==> src/rtl/wbuf_pkg.sv <==
// Shared types and helpers for the write-through store buffer.
// WBUF_FORWARD_EN enables store-to-read forwarding in wbuf_fifo and write_buffer.
package wbuf_pkg;

  localparam int unsigned WBUF_DEPTH   = 4;
  localparam int unsigned WBUF_ADDR_W  = 32;
  localparam int unsigned WBUF_DATA_W  = 32;
  localparam int unsigned WBUF_MATCH_W = 64;

  typedef enum logic [2:0] {
    IDLE     = 3'd0,
    WR_ISSUE = 3'd1,
    WR_WAIT  = 3'd2,
    RD_ISSUE = 3'd3,
    RD_WAIT  = 3'd4,
    RD_DONE  = 3'd5
  } wbuf_state_e;

  // Occupancy counter must hold 0..depth inclusive.
  function automatic int unsigned wbuf_cnt_w(input int unsigned depth);
    return $clog2(depth) + 1;
  endfunction

  // Word-address compare; callers zero-extend addresses to WBUF_MATCH_W.
  function automatic logic word_match(input logic [WBUF_MATCH_W-1:0] a,
                                      input logic [WBUF_MATCH_W-1:0] b);
    return a[WBUF_MATCH_W-1:2] == b[WBUF_MATCH_W-1:2];
  endfunction

endpackage

==> src/rtl/wbuf_fifo.sv <==
// Store FIFO: address/data storage, wrapping pointers, occupancy and flags.
// With WBUF_FORWARD_EN, a youngest-match lookup port over the valid entries.
module wbuf_fifo
  import wbuf_pkg::*;
#(
  parameter int unsigned DEPTH  = WBUF_DEPTH,
  parameter int unsigned ADDR_W = WBUF_ADDR_W,
  parameter int unsigned DATA_W = WBUF_DATA_W
) (
  input  logic              clk,
  input  logic              rst,
  input  logic              push,
  input  logic [ADDR_W-1:0] push_addr,
  input  logic [DATA_W-1:0] push_data,
  input  logic              pop,
`ifdef WBUF_FORWARD_EN
  input  logic [ADDR_W-1:0] match_addr,
  output logic              fwd_hit,
  output logic [DATA_W-1:0] fwd_data,
`endif
  output logic [ADDR_W-1:0] head_addr,
  output logic [DATA_W-1:0] head_data,
  output logic              full,
  output logic              empty
);

  localparam int unsigned PTR_W = $clog2(DEPTH);
  localparam int unsigned CNT_W = wbuf_cnt_w(DEPTH);

  logic [ADDR_W-1:0] addr_mem [DEPTH];
  logic [DATA_W-1:0] data_mem [DEPTH];
  logic [PTR_W-1:0]  head_q;
  logic [PTR_W-1:0]  tail_q;
  logic [CNT_W-1:0]  count_q;
  logic              push_ok;
  logic              pop_ok;

  assign full      = (count_q == CNT_W'(DEPTH));
  assign empty     = (count_q == '0);
  assign push_ok   = push & ~full;
  assign pop_ok    = pop & ~empty;
  assign head_addr = addr_mem[head_q];
  assign head_data = data_mem[head_q];

  // Pointers and count; reset discards all buffered entries.
  always_ff @(posedge clk) begin
    if (!rst) begin
      head_q  <= '0;
      tail_q  <= '0;
      count_q <= '0;
    end else begin
      if (push_ok) tail_q <= tail_q + PTR_W'(1);
      if (pop_ok)  head_q <= head_q + PTR_W'(1);
      case ({push_ok, pop_ok})
        2'b10:   count_q <= count_q + CNT_W'(1);
        2'b01:   count_q <= count_q - CNT_W'(1);
        default: count_q <= count_q;
      endcase
    end
  end

  // Entry storage needs no reset; validity comes from the count.
  always_ff @(posedge clk) begin
    if (push_ok) begin
      addr_mem[tail_q] <= push_addr;
      data_mem[tail_q] <= push_data;
    end
  end

`ifdef WBUF_FORWARD_EN
  // Scan oldest to youngest so the youngest matching entry wins.
  always_comb begin
    fwd_hit  = 1'b0;
    fwd_data = '0;
    for (int unsigned k = 0; k < DEPTH; k++) begin
      if ((CNT_W'(k) < count_q) &&
          word_match(WBUF_MATCH_W'(addr_mem[head_q + PTR_W'(k)]),
                     WBUF_MATCH_W'(match_addr))) begin
        fwd_hit  = 1'b1;
        fwd_data = data_mem[head_q + PTR_W'(k)];
      end
    end
  end
`endif

endmodule

==> src/rtl/write_buffer.sv <==
// Write-through store buffer between L1 and the memory controller; drains stores in order.
// WBUF_FORWARD_EN: a pending read is served from the youngest matching buffered store.
module write_buffer
  import wbuf_pkg::*;
#(
  parameter int unsigned DEPTH  = WBUF_DEPTH,
  parameter int unsigned ADDR_W = WBUF_ADDR_W,
  parameter int unsigned DATA_W = WBUF_DATA_W
) (
  input  logic              clk,
  input  logic              rst,
  input  logic              c_req,
  input  logic              c_we,
  input  logic [ADDR_W-1:0] c_addr,
  input  logic [DATA_W-1:0] c_wdata,
  output logic              c_busy,
  output logic [DATA_W-1:0] c_rdata,
  output logic              mem_req,
  output logic              mem_we,
  output logic [ADDR_W-1:0] mem_addr,
  output logic [DATA_W-1:0] mem_wdata,
  input  logic              mem_busy,
  input  logic [DATA_W-1:0] mem_rdata
);

  wbuf_state_e       state_q, state_d;
  logic              rd_pend_q, rd_pend_d;
  logic [ADDR_W-1:0] rd_addr_q, rd_addr_d;
  logic [DATA_W-1:0] c_rdata_d;
  logic              mem_req_d, mem_we_d;
  logic [ADDR_W-1:0] mem_addr_d;
  logic [DATA_W-1:0] mem_wdata_d;
  logic              push, pop, full, empty, rd_blk;
  logic [ADDR_W-1:0] head_addr;
  logic [DATA_W-1:0] head_data;

`ifdef WBUF_FORWARD_EN
  logic              fwd_hit, fwd_ok;
  logic [DATA_W-1:0] fwd_data;
  logic              fwd_done_q, fwd_done_d;

  // Forward only before the read has gone to memory.
  assign fwd_ok = rd_pend_q & ~fwd_done_q & (state_q inside {IDLE, WR_ISSUE, WR_WAIT});
  assign rd_blk = fwd_hit | fwd_done_q;
`else
  assign rd_blk = 1'b0;
`endif

  assign push   = c_req & c_we & ~full;
  assign c_busy = full | rd_pend_q;

  wbuf_fifo #(
    .DEPTH  (DEPTH),
    .ADDR_W (ADDR_W),
    .DATA_W (DATA_W)
  ) u_fifo (
    .clk        (clk),
    .rst        (rst),
    .push       (push),
    .push_addr  (c_addr),
    .push_data  (c_wdata),
    .pop        (pop),
`ifdef WBUF_FORWARD_EN
    .match_addr (rd_addr_q),
    .fwd_hit    (fwd_hit),
    .fwd_data   (fwd_data),
`endif
    .head_addr  (head_addr),
    .head_data  (head_data),
    .full       (full),
    .empty      (empty)
  );

  always_ff @(posedge clk) begin
    if (!rst) begin
      state_q    <= IDLE;
      rd_pend_q  <= 1'b0;
      rd_addr_q  <= '0;
      c_rdata    <= '0;
      mem_req    <= 1'b0;
      mem_we     <= 1'b0;
      mem_addr   <= '0;
      mem_wdata  <= '0;
`ifdef WBUF_FORWARD_EN
      fwd_done_q <= 1'b0;
`endif
    end else begin
      state_q    <= state_d;
      rd_pend_q  <= rd_pend_d;
      rd_addr_q  <= rd_addr_d;
      c_rdata    <= c_rdata_d;
      mem_req    <= mem_req_d;
      mem_we     <= mem_we_d;
      mem_addr   <= mem_addr_d;
      mem_wdata  <= mem_wdata_d;
`ifdef WBUF_FORWARD_EN
      fwd_done_q <= fwd_done_d;
`endif
    end
  end

  // Next state; mem_* are loaded on entry to the issue states and held through the wait.
  always_comb begin
    state_d     = state_q;
    rd_pend_d   = rd_pend_q;
    rd_addr_d   = rd_addr_q;
    c_rdata_d   = c_rdata;
    mem_req_d   = mem_req;
    mem_we_d    = mem_we;
    mem_addr_d  = mem_addr;
    mem_wdata_d = mem_wdata;
    pop         = 1'b0;
`ifdef WBUF_FORWARD_EN
    fwd_done_d  = 1'b0;
`endif

    if (c_req && !c_we && !rd_pend_q) begin
      rd_pend_d = 1'b1;
      rd_addr_d = c_addr;
    end

    case (state_q)
      IDLE: begin
        if (!empty) begin
          state_d     = WR_ISSUE;
          mem_req_d   = 1'b1;
          mem_we_d    = 1'b1;
          mem_addr_d  = head_addr;
          mem_wdata_d = head_data;
        end else if (rd_pend_q && !rd_blk) begin
          state_d     = RD_ISSUE;
          mem_req_d   = 1'b1;
          mem_we_d    = 1'b0;
          mem_addr_d  = rd_addr_q;
        end
      end
      WR_ISSUE: state_d = WR_WAIT;
      WR_WAIT: begin
        if (!mem_busy) begin
          pop       = 1'b1;
          mem_req_d = 1'b0;
          state_d   = IDLE;
        end
      end
      RD_ISSUE: state_d = RD_WAIT;
      RD_WAIT: begin
        if (!mem_busy) begin
          c_rdata_d = mem_rdata;
          mem_req_d = 1'b0;
          state_d   = RD_DONE;
        end
      end
      RD_DONE: begin
        rd_pend_d = 1'b0;
        state_d   = IDLE;
      end
      default: state_d = IDLE;
    endcase

`ifdef WBUF_FORWARD_EN
    // Load forwarded data one cycle, release the cache the next.
    if (fwd_done_q) begin
      rd_pend_d = 1'b0;
    end else if (fwd_ok && fwd_hit) begin
      c_rdata_d  = fwd_data;
      fwd_done_d = 1'b1;
    end
`endif
  end

endmodule
==> config.mk <==
export PLATFORM = asap7
export DESIGN_NAME = write_buffer
export DESIGN_NICKNAME = d
export VERILOG_FILES = /design/src/rtl/wbuf_pkg.sv /design/src/rtl/wbuf_fifo.sv /design/src/rtl/write_buffer.sv
export SDC_FILE = /design/constraint.sdc
export NUM_CORES = 1
export LEC_CHECK = 0
export BUFFER_PORTS_ARGS = -buffer_cell BUFx2_ASAP7_75t_R
export CELL_PAD_IN_SITES_DETAIL_PLACEMENT = 0
export CELL_PAD_IN_SITES_GLOBAL_PLACEMENT = 1
export CORE_ASPECT_RATIO = 1.25
export CORE_MARGIN = 0.5
export CORE_UTILIZATION = 40
export CORNER = WC
export DETAILED_ROUTE_END_ITERATION = 10
export PLACE_DENSITY = 0.77
export SLEW_MARGIN = 40
export SYNTH_ARGS = -nofsm -noshare
export SYNTH_HDL_FRONTEND = slang
export SYNTH_SLANG_ARGS = --single-unit
==> constraint.sdc <==
# times in ps, capacitances in fF
create_clock -name clk -period 370 [get_ports clk]
set_clock_uncertainty 10 [all_clocks]
set_input_delay 37 -clock clk [delete_from_list [all_inputs] [get_ports clk]]
set_output_delay 37 -clock clk [all_outputs]
set_load 2 [all_outputs]
# --- After elaboration in Yosys (flattened, before gate mapping) ---
# Memory sizes are Yosys's and may differ from the RTL's. A register that Yosys moved wholly into a read port is not among the register bits.
# Index checks and enable logic that the tools add are counted.
op_classes:
  addsub: 4
  n_eq_ne: 13
  n_bitwise: 9
  mux: 20
  reduce_logical: 16
op_table:
  columns: ["operator", "count"]
  rows:
  - ["32-bit 2-to-1 mux", 2]
  - ["3-bit one-hot mux with 5 select lines", 1]
  - ["3-bit 2-to-1 mux", 4]
  - ["3-bit == test, second input constant", 3]
  - ["1-bit 2-to-1 mux", 9]
  - ["2-bit != test, second input constant", 4]
  - ["3-bit by 2-bit == test with 1-bit output, second input constant", 2]
  - ["3-bit zero test", 2]
  - ["3-bit one-hot mux with 2 select lines", 1]
  - ["2-bit AND reduction", 3]
  - ["3-bit AND reduction", 2]
  - ["2-bit by 1-bit adder with 2-bit output, second input constant", 2]
  - ["1-bit bitwise AND", 4]
  - ["2-bit 2-to-1 mux", 2]
  - ["1-bit inverter", 4]
  - ["2-bit nonzero test", 2]
  - ["2-bit OR reduction", 2]
  - ["3-bit by 1-bit adder with 3-bit output, second input constant", 1]
  - ["3-bit by 1-bit == test with 1-bit output, second input constant", 1]
  - ["1-bit zero test", 3]
  - ["3-bit != test, second input constant", 1]
  - ["3-bit by 1-bit subtractor with 3-bit output, second input constant", 1]
  - ["2-bit by 1-bit == test with 1-bit output, second input constant", 1]
  - ["2-bit == test, second input constant", 1]
  - ["3 further kinds", 4]
word_totals:
  memories: 2
  register_bits: 109
  mem_bits_rw: 256
  output_inout_bits: 99
mem_list:
  columns: ["memory", "depth", "width", "read_ports", "rd_ports_with_merged_regs", "wr", "line", "text"]
  rows:
  - ["u_fifo.addr_mem", 4, 32, 1, 1, 1, "wbuf_fifo.sv:30", "logic [ADDR_W-1:0] addr_mem [DEPTH];"]
  - ["u_fifo.data_mem", 4, 32, 1, 1, 1, "wbuf_fifo.sv:31", "logic [DATA_W-1:0] data_mem [DEPTH];"]

# --- Logic depth before layout (Yosys ltp) ---
# Gate-level depths: netlist of the first run.
depth:
  depth_word: 6
  depth_mapped: 9

# --- Hierarchy ---
# From an unflattened synthesis of the first run, not the netlist that was laid out.
hier_totals:
  hier_cells: 2085
  area_unflattened_um2: 266.275
modules_own_cells:
  columns: ["module", "cells_per_inst", "area_per_inst_um2", "instances", "seq_area_each_um2"]
  rows:
  - ["wbuf_fifo", 1382, 176.156, 1, 77.274]
  - ["write_buffer", 703, 90.119, 1, 39.074]

# --- Least setup slack after synthesis of the first run ---
# OpenSTA, ideal clock, no wires.
synth_timing:
  kind: "reg-to-reg"
  from: "register u_fifo.count_q[1]"
  to: "memory u_fifo.addr_mem[0][0] in the netlist's numbering"
  setup_slack_ps: -44.4
  setup_ps: 28.8
  required_ps: 331.2
  path_stages_with_launch: 8
  t_arrival_ps: 375.6
  cell_sequence: "DFFHQNx1 NAND2x2 OA211x2 BUFx6f AND3x2 BUFx6f BUFx3 AO21x1"
synth_between:
  elab_chain_cells: 6
synth_lines:
  columns: ["element", "line", "text"]
  rows:
  - ["start: declaration", "wbuf_fifo.sv:34", "logic [CNT_W-1:0] count_q;"]
  - ["start signal: assignment", "wbuf_fifo.sv:55", "2'b10: count_q <= count_q + CNT_W'(1);"]
  - ["start signal: assignment", "wbuf_fifo.sv:56", "2'b01: count_q <= count_q - CNT_W'(1);"]
  - ["start signal: assignment", "wbuf_fifo.sv:57", "default: count_q <= count_q;"]
  - ["3-bit == test *", "wbuf_fifo.sv:38", "assign full = (count_q == CNT_W'(DEPTH));"]
  - ["1-bit inverter *", "wbuf_fifo.sv:40, write_buffer.sv:49", null]
  - ["1-bit bitwise AND", "write_buffer.sv:49", "assign push = c_req & c_we & ~full;"]
  - ["1-bit bitwise AND *", "wbuf_fifo.sv:40", "assign push_ok = push & ~full;"]
  - ["1-bit 2-to-1 mux *", "wbuf_fifo.sv:64", "if (push_ok) begin"]
  - ["1-bit 2-to-1 mux (not written as such) *", "wbuf_fifo.sv:65", "addr_mem[tail_q] <= push_addr;"]
  - ["end: declaration", "wbuf_fifo.sv:30", null]
# Every way passes the cells marked *; elsewhere a longest branch is shown, timed or not.

==> flow_metrics.tcl, run 1 <==
set metrics [dict create \
    status "finished, violations left" \
    violations "negative setup slack" \
    ys.flop_type "DFFHQNx1" \
    synthesis.nets 2225 \
    pwr-share-comb 0.258 \
    synth_most_common_cell "DFFHQNx1" \
    pwr-share-seq 0.481 \
    cts_tree "built" \
    numPortBuffers 199 \
    synth_area_um2 264.3 \
    relSlewSlack 0.5090 \
    path_buf_inv 2 \
    syn-instance-count 2124 \
    synth_seq_cells 399 \
    final_hold_viol_count 0 \
    drtPass1Iterations 4 \
    ys_seq_area_frac 0.4403 \
    final_antenna_net_count 0 \
    rsz0062_at_grt "true" \
    fp.coreArea_um2 655.3 \
    nets 2686 \
    setup_violations 322 \
    crit_type "register to register" \
    grt_pass1_vias 18650 \
    synth_warnings 1 \
    period_minus_slack_ps 422.7 \
    p_per_area_nw_per_um2 9236 \
    drv_slew 0 \
    cts.path.max_buffers 3 \
    max_cap_violations 0 \
    synth_top_area_frac 0.4403 \
    fillCellCount 3155 \
    wl_m4_um 491 \
    cts_made_buffers 23 \
    worstPathCellList "BUFx12f -> BUFx6f -> OA211x2 -> OR3x1 -> OA211x2 -> OA21x2" \
    rows 106 \
    worstSetupStartpointType "register" \
    postSynthAreaPerCell_um2 0.1244 \
    areaGrowthSynthToFinish_pct 29.82 \
    die_height_um 29.74 \
    cp_data_required_time_ps 485 \
    fmaxAchievable_ghz 2.366 \
    synthTopCellsByCount "DFFHQNx1 (399), AO21x1 (352), INVx1 (275)" \
    dp_hpwl_mm 3.708 \
    grt_max_degree 50 \
    period_share 1.143 \
    cts.htree.levels 1 \
    cp_max_fo 9 \
    clock_latency_ps 136 \
    initial_core_util 0.4033 \
    path_clk_slew_ps 26 \
    place_ws_ps -46.65 \
    timing.final.ws_setup_ps -52.74 \
    antenna_cells 0 \
    boundaryPins 200 \
    p_sw_uw 861.8 \
    grtUsageTotal 0.1024 \
    synth_area_leader_cell "DFFHQNx1" \
    vias_per_cell 7.135 \
    utilization 0.5235 \
    dr_wl_m3_mm 3.428 \
    die_area_um2 713.3 \
    drc_errors 0 \
    gp_congestion 0.5404 \
    async_flop_share 0 \
    drt-m2-wl_mm 2.352 \
    peakVddDrop_mv 3.755 \
    cts_sinks 399 \
    first_iter_violations 453 \
    hold_class "input pin to register" \
    die_x_um 23.99 \
    grt_pass1_wl_mm 9.577 \
    vias 20079 \
    layout.cells.non_filler 2814 \
    cellLeakagePower_nw 5069 \
    crit_path_frequent_cell "OA211x2" \
    clock-root-buffer "BUFx8" \
    ys_types 27 \
    switching_share 0.2720 \
    routedWlPerCell_um 2.286 \
    p_clk_frac 0.261 \
    slowest_delay_ps 123 \
    p_int_mw 2.302 \
    dp.cells 2398 \
    worstMarginPinSlew_ps 157.1 \
    slowest_stage "DFFHQNx3" \
    cp_top_family "compound AO/OA/AOI/OAI gates" \
    synth_area_leaders "DFFHQNx1 (44%), AO21x1 (12%), OA211x2 (10%)" \
    gr-total-overflow 0 \
    end_kind "register" \
    critPathArrivalTime_ps 537 \
    totalWireLength_mm 6.432 \
    final_layout_size_suffix_gt1_frac 0.4823 \
]
==> through the flow <==
stage	instance area, µm²	TNS [ps]	power, mW	hold WS, ps
after floorplan	269.3	-9061	2.082	39.72
after global placement	278.1	-6640	2.162	72.27
after detailed placement	278.1	-8013	2.169	73.04
after CTS	331.8	-9952	3.133	0.3081
after global routing	343.1	-14735	3.257	0.2368
final	343.1	-11099	3.168	7.218
==> state kept, by name (all words and copies together) (netlist names), 3 cells and up, named ones only <==
name / flops
u_fifo.addr_mem: 128
u_fifo.data_mem: 128
c_rdata: 32
mem_addr: 32
mem_wdata: 32
rd_addr_q: 32
state_q: 3
u_fifo.count_q: 3
==> cells by family (layout without fill, tap and decap cells) <==
group | after synthesis | count (layout) | share of synthesized area
buffers and inverters | 544 | 1022 | 0.1347
AOI/OAI and AO/OA | 621 | 621 | 0.2333
and+or+nand+nor | 555 | 555 | 0.1887
DFF | 399 | 399 | 0.4403
xor gates and xnor gates | 5 | 5 | 0.003034
==> final cells by class <==
class / instances / area (µm²) / share of cell area
Clock buffer: 35 / 10.15 / 0.02958
Clock inverter: 7 / 0.6415 / 0.001870
Inverter: 275 / 12.13 / 0.03536
Multi-Input combinational cell: 1181 / 125.4 / 0.3657
Sequential cell: 399 / 116.4 / 0.3394
Tap cell: 212 / 6.182 / 0.01802
Timing Repair Buffer: 705 / 72.07 / 0.2101
==> power by group through the flow <==
stage | Combinational (mW) | Sequential [mW] | Clock, mW
finish | 0.818 | 1.52 | 0.827
global route | 0.858 | 1.53 | 0.864
detailed placement | 0.662 | 1.51 | 0
floorplan | 0.588 | 1.49 | 0
global placement | 0.656 | 1.51 | 0
CTS | 0.785 | 1.51 | 0.835
==> cell usage in the layout (no fill, tap or decap), drive strengths merged <==
cell type and n:
OAI21 2, NAND2 172, BUF 740, AO21 352
OR5 1, INV 282, XNOR2 4, AOI211 1
OR4 1, AND3 13, NAND3 1, AND5 2
OA211 227, AND2 5, OA21 39, OR2 1
AND4 67, OR3 37, DFFHQN 399, NOR2 255
XOR2 1
==> repair_timing <==
item | CTS | global route
gates resized for setup | 311 | 148
setup buffers | 7 | 22
pin swaps | 7 | 28
endpoints found under the hold margin | 331 | 3
cloned | 29 | 20
hold buffers | 295 | 3
endpoints found under the setup margin | 341 | 358
==> metal layers <==
metal,global-route usage,vias up,share of wire
M1,-,7809,-
M2,0.2267,11025,0.37
M3,0.2325,1073,0.53
M4,0.01404,170,0.076
M5,0.01876,2,0.025
M6,0,0,0.00016
M7,0,-,0
==> final timing paths <==
path                                       startpoint               endpoint  slack [ps]  cells after the start
worst min-delay path                       c_wdata[7]  u_fifo.data_mem[0][7]           7                      5
worst max-delay path                         register           mem_addr[14]         -53                      6
worst min register to register  u_fifo.addr_mem[3][3]  u_fifo.addr_mem[3][3]          87                      2
worst max register to register               register           mem_addr[14]         -53                      6
==> worst register-to-register path: cells and delay by family (launching register included) <==
| family | cells | stage delay, ps |
|---|---|---|
| and+or+nand+nor | 1 | 48 |
| DFF | 1 | 123 |
| buffers and inverters | 2 | 88 |
| AOI/OAI and AO/OA | 3 | 144 |
Note: power is estimated with default switching activity, not from simulation.
==> run 2, diff against run 1 <==
==> constraint.sdc (replaced) <==
# times in ps, capacitances in fF
create_clock -name clk -period 339 [get_ports clk]
set_clock_uncertainty 10 [all_clocks]
set_input_delay 33.9 -clock clk [delete_from_list [all_inputs] [get_ports clk]]
set_output_delay 33.9 -clock clk [all_outputs]
set_load 2 [all_outputs]
==> run 2 against run 1 <==
  * Hold slack worse by 1.2 ps
  * Sequential share of layout area shrank 0.42 points
  * Clock power shrank 4.0%
  * The run still ends with negative setup slack unresolved
  * Power grew 5.1%
  * Non-clock buffer count increased by 41
  * Combinational power up 9.3%
  * Global-route usage increased by 0.38 points
  * Cell count up 1.4%
  * Maximum frequency shrank 0.31%
  * Sequential cell count stayed put
  * Core utilization increased by 0.66 points
==> flow_metrics.tcl, run 2 (same netlist as run 1, synthesis figures left out) <==
set metrics [dict create \
    end_kind "register" \
    drc_errors 0 \
    initial_core_util 0.4033 \
    dr_wl_m3_mm 3.422 \
    nets 2728 \
    final_hold_viol_count 0 \
    path_clk_slew_ps 25 \
    status "finished, violations left" \
    rows 106 \
    max_cap_violations 0 \
    violations "negative setup slack" \
    cp_max_fo 7 \
    grt_max_degree 41 \
    relSlewSlack 0.5020 \
    areaGrowthSynthToFinish_pct 31.44 \
    cellLeakagePower_nw 5217 \
    clock-root-buffer "BUFx8" \
    die_height_um 29.74 \
    reg_top3 "u_fifo.addr_mem x128, u_fifo.data_mem x128" \
    grtUsageTotal 0.1062 \
    hold_class "input pin to register" \
    vias 20078 \
    die_area_um2 713.3 \
    cts.path.max_buffers 3 \
    cp_data_required_time_ps 450 \
    final_common_cell "BUFx2" \
    p_sw_uw 919.8 \
    grt_pass1_vias 18621 \
    critPathArrivalTime_ps 535 \
    numPortBuffers 199 \
    period_minus_slack_ps 424.0 \
    hold-worst-slack_ps 5.993 \
    cts_tree "built" \
    wl_m4_um 518 \
    worstMarginPinSlew_ps 159.4 \
    cts_sinks 399 \
    cts.htree.levels 1 \
    final_layout_size_suffix_gt1_frac 0.4849 \
    p_clk_frac 0.238 \
    first_iter_violations 432 \
    cts_made_buffers 23 \
    p_int_mw 2.406 \
    fp.coreArea_um2 655.3 \
    drtPass1Iterations 4 \
    peakVddDrop_mv 3.976 \
    drv_slew 0 \
    final_antenna_net_count 0 \
    routedWlPerCell_um 2.283 \
    p_per_area_nw_per_um2 9591 \
    period_share 1.251 \
    rsz0062_at_grt "true" \
    fmaxAchievable_ghz 2.358 \
    grt_pass1_wl_mm 9.842 \
    worstSetupStartpointType "register" \
    timing.final.ws_setup_ps -85.05 \
    switching_share 0.2761 \
    die_x_um 23.99 \
    clock_latency_ps 135 \
    mostFrequentLayoutCells "BUFx2 (554), DFFHQNx1 (395), AO21x1 (352)" \
    antenna_cells 0 \
    dp_hpwl_mm 3.707 \
    pwr-share-comb 0.268 \
    setup_violations 393 \
    pwr-share-seq 0.493 \
    vias_per_cell 7.035 \
    boundaryPins 200 \
    drt-m2-wl_mm 2.422 \
    totalWireLength_mm 6.516 \
    crit_type "register to register" \
    gr-total-overflow 0 \
    total_power_mw 3.331 \
    gp_congestion 0.5499 \
]
## run 2: cell count changes in the layout (fill, tap and decap cells not counted), sizes merged
| cell | before | now |
|---|---|---|
| BUF | 740 | 782 |
| CKINVDC | 0 | 2 |
| INV | 282 | 277 |
| NAND2 | 172 | 173 |
## run 2: area by class of cell
cell class / count / area, µm²
flip-flops and latches: 399 / 116.4
multi-input cells: 1182 / 124.4
repair buffers: 746 / 78.80
fillers: 3112 / 307.9
clock inverters: 4 / 0.8456
inverters: 275 / 12.22
clock buffers: 36 / 8.456
well taps: 212 / 6.182
## run 2: final timing paths
check / from / endpoint / slack (ps) / depth (start not counted)
min: c_wdata[12] / u_fifo.data_mem[2][12] / 6 / 5
max: register / mem_addr[4] / -85 / 7
min reg2reg: u_fifo.addr_mem[3][27] / u_fifo.addr_mem[3][27] / 86 / 2
max reg2reg: register / mem_addr[4] / -85 / 7
## run 2: repair_timing
item / CTS / global route
endpoints found under the setup margin: 402 / 416
gates cloned: 53 / 8
hold endpoints to repair: 335 / 3
setup buffers: 31 / 28
resized for setup: 371 / 116
hold buffers: 293 / 3
pin swaps: 127 / 104
## run 2: power groups by stage
stage | registers [mW] | logic [mW] | clock network [mW]
after global routing | 1.65 | 0.935 | 0.832
after CTS | 1.63 | 0.862 | 0.798
after global placement | 1.64 | 0.723 | 0
final | 1.64 | 0.894 | 0.794
after detailed placement | 1.65 | 0.731 | 0
after floorplan | 1.63 | 0.662 | 0
## run 2: critical path, cell delays in order (launching register included)
cell	delay, ps
DFFHQNx3	108
BUFx6f	45
BUFx12f	37
NAND2x2	12
OA211x2	52
OR3x1	50
OA211x2	55
OA21x2	37
## run 2: metal layers
layer / global-route usage / vias up / part of all wire
M7: 0 / - / 0
M6: 0 / 2 / 0
M5: 0.01653 / 2 / 0.023
M4: 0.01635 / 176 / 0.079
M3: 0.2397 / 1066 / 0.53
M2: 0.2379 / 10940 / 0.37
M1: - / 7892 / -
## run 2: metrics by stage
step / cell area [µm²] / worst slack [ps] / util / TNS [ps] / std cells
after floorplan: 273.7 / -70.53 / - / -20894 / 2124
after global placement: 279.6 / -71.58 / 0.4267 / -19610 / 2405
after detailed placement: 279.6 / -74.30 / 0.4267 / -21068 / 2405
after CTS: 339.0 / -73.27 / 0.5173 / -20321 / 2822
after global routing: 347.4 / -88.47 / 0.5301 / -25398 / 2854
final: 347.4 / -85.05 / 0.5301 / -21357 / 2854
==> run 3, diff against run 2 <==
--- a/config.mk
+++ b/config.mk
@@ -6,14 +6,14 @@
 export NUM_CORES = 1
 export LEC_CHECK = 0
 export BUFFER_PORTS_ARGS = -buffer_cell BUFx2_ASAP7_75t_R
-export CELL_PAD_IN_SITES_DETAIL_PLACEMENT = 0
-export CELL_PAD_IN_SITES_GLOBAL_PLACEMENT = 1
+export CELL_PAD_IN_SITES_DETAIL_PLACEMENT = 1
+export CELL_PAD_IN_SITES_GLOBAL_PLACEMENT = 2
 export CORE_ASPECT_RATIO = 1.25
 export CORE_MARGIN = 0.5
-export CORE_UTILIZATION = 40
+export CORE_UTILIZATION = 35
 export CORNER = WC
 export DETAILED_ROUTE_END_ITERATION = 10
-export PLACE_DENSITY = 0.77
+export PLACE_DENSITY = 0.81
 export SLEW_MARGIN = 40
 export SYNTH_ARGS = -nofsm -noshare
 export SYNTH_HDL_FRONTEND = slang
==> run 3 against run 2 <==
  * The flow still finishes with violations (negative setup slack)
  * Critical endpoint is now u_fifo.addr_mem[2][12]
  * Cell count is 1.8% lower
  * Design area is 5.2% lower
  * Combinational power is 6.0% lower
  * Largest cell class unchanged
  * Hold slack better by 0.52 ps
==> flow_metrics.tcl, run 3 (same netlist as run 1, synthesis figures left out) <==
set metrics [dict create \
    gp_congestion 0.5318 \
    dp_hpwl_mm 4.135 \
    grtUsageTotal 0.09851 \
    numPortBuffers 199 \
    nets 2662 \
    hold-worst-slack_ps 6.510 \
    period_share 1.256 \
    cellLeakagePower_nw 4664 \
    boundaryPins 200 \
    rsz0062_at_grt "true" \
    fp.coreArea_um2 748.0 \
    final_common_cell "BUFx2" \
    cts_tree "built" \
    first_iter_violations 395 \
    status "finished, violations left" \
    p_sw_uw 897.1 \
    path_clk_slew_ps 25 \
    initial_core_util 0.3533 \
    die_area_um2 811.3 \
    place_ws_ps -81.35 \
    cts.htree.levels 1 \
    worstSetupStartpointType "register" \
    layout.cells.non_filler 2803 \
    antenna_cells 0 \
    crit_type "register to register" \
    routedWlPerCell_um 2.392 \
    p_int_mw 2.399 \
    timing.final.ws_setup_ps -86.94 \
    die_x_um 25.58 \
    totalWireLength_mm 6.706 \
    final_hold_viol_count 0 \
    gr-total-overflow 0 \
    dp.cells 2424 \
    cp_max_fo 9 \
    rows 113 \
    mostFrequentLayoutCells "BUFx2 (535), DFFHQNx1 (395), AO21x1 (352)" \
    areaGrowthSynthToFinish_pct 24.57 \
    relSlewSlack 0.5151 \
    grt_max_degree 45 \
    clock-root-buffer "BUFx8" \
    critPathArrivalTime_ps 533 \
    drv_slew 0 \
    die_height_um 31.72 \
    pwr-share-comb 0.255 \
    p_clk_frac 0.252 \
    total_power_mw 3.301 \
    grt_pass1_wl_mm 10.24 \
    end_kind "register" \
    pwr-share-seq 0.493 \
    max_cap_violations 0 \
    fillCellCount 4652 \
    fmaxAchievable_ghz 2.348 \
    grt_pass1_vias 19465 \
    setup_violations 395 \
    vias 19469 \
    violations "negative setup slack" \
    clock_latency_ps 134 \
    worstMarginPinSlew_ps 155.2 \
    cp_data_required_time_ps 447 \
    cts_sinks 399 \
    cts.path.max_buffers 3 \
    peakVddDrop_mv 3.598 \
    switching_share 0.2718 \
    final_layout_size_suffix_gt1_frac 0.4385 \
    drtPass1Iterations 4 \
    final_antenna_net_count 0 \
    cts_made_buffers 23 \
    p_per_area_nw_per_um2 10030 \
    drc_errors 0 \
    vias_per_cell 6.946 \
    hold_class "input pin to register" \
    period_minus_slack_ps 425.9 \
    reg_top3 "u_fifo.addr_mem x128, u_fifo.data_mem x128" \
]
-- run 3: final cells by class --
| class | count | area [µm²] | area share |
|---|---|---|---|
| flip-flops and latches | 399 | 116.4 | 0.3537 |
| clock inverters | 6 | 0.7436 | 0.002259 |
| repair buffers | 679 | 64.30 | 0.1953 |
| multi-input cells | 1183 | 119.9 | 0.3643 |
| well taps | 226 | 6.590 | 0.02002 |
| clock buffers | 35 | 9.069 | 0.02755 |
| inverters | 275 | 12.13 | 0.03685 |
-- run 3: per-layer routing --
layer / GRT usage / vias to the layer above / wire length (µm)
M3: 0.2337 / 706 / 3676
M2: 0.2100 / 10817 / 2518
M7: 0 / - / 0
M1: - / 7765 / -
M4: 0.01277 / 181 / 349
M6: 0 / 0 / 0
M5: 0.01413 / 0 / 161
-- run 3: stage by stage --
step | TNS (ps) | cell area [µm²] | utilization
after CTS | -21537 | 325.6 | 0.4352
after global routing | -27065 | 329.2 | 0.4401
after floorplan | -20894 | 273.7 | -
after detailed placement | -23509 | 280.6 | 0.3751
after global placement | -21613 | 280.6 | 0.3751
final | -22927 | 329.2 | 0.4401
-- run 3: repair_timing --
item / 4_1_cts / 5_1_grt
endpoints found under the setup margin: 401 / 418
gates resized for setup: 181 / 56
pin swaps: 56 / 28
hold buffers: 295 / 0
setup buffers: 12 / 8
endpoints found under the hold margin: 334 / 0
cloned: 24 / 3
-- run 3: power by group through the flow --
stage	logic (mW)	registers [mW]	clock network [mW]
after floorplan	0.662	1.63	0
after global placement	0.729	1.64	0
after detailed placement	0.740	1.65	0
after CTS	0.831	1.62	0.844
after global routing	0.888	1.64	0.875
final	0.840	1.63	0.832
-- run 3: path summary, 6_finish.rpt --
check                          from                     end  slack (ps)  cells after the start
max               u_fifo.count_q[1]  u_fifo.addr_mem[2][12]         -87                      6
min                        mem_busy                 mem_req           7                      4
max reg2reg       u_fifo.count_q[1]  u_fifo.addr_mem[2][12]         -87                      6
min reg2reg  u_fifo.data_mem[3][11]  u_fifo.data_mem[3][11]          85                      2
-- run 3: worst max-delay path, cell delays in order (launching register included) --
cell,delay (ps)
DFFHQNx1,99
NAND2x2,32
OA211x2,67
AND3x4,72
BUFx4,64
NOR2x1,21
AO21x1,38
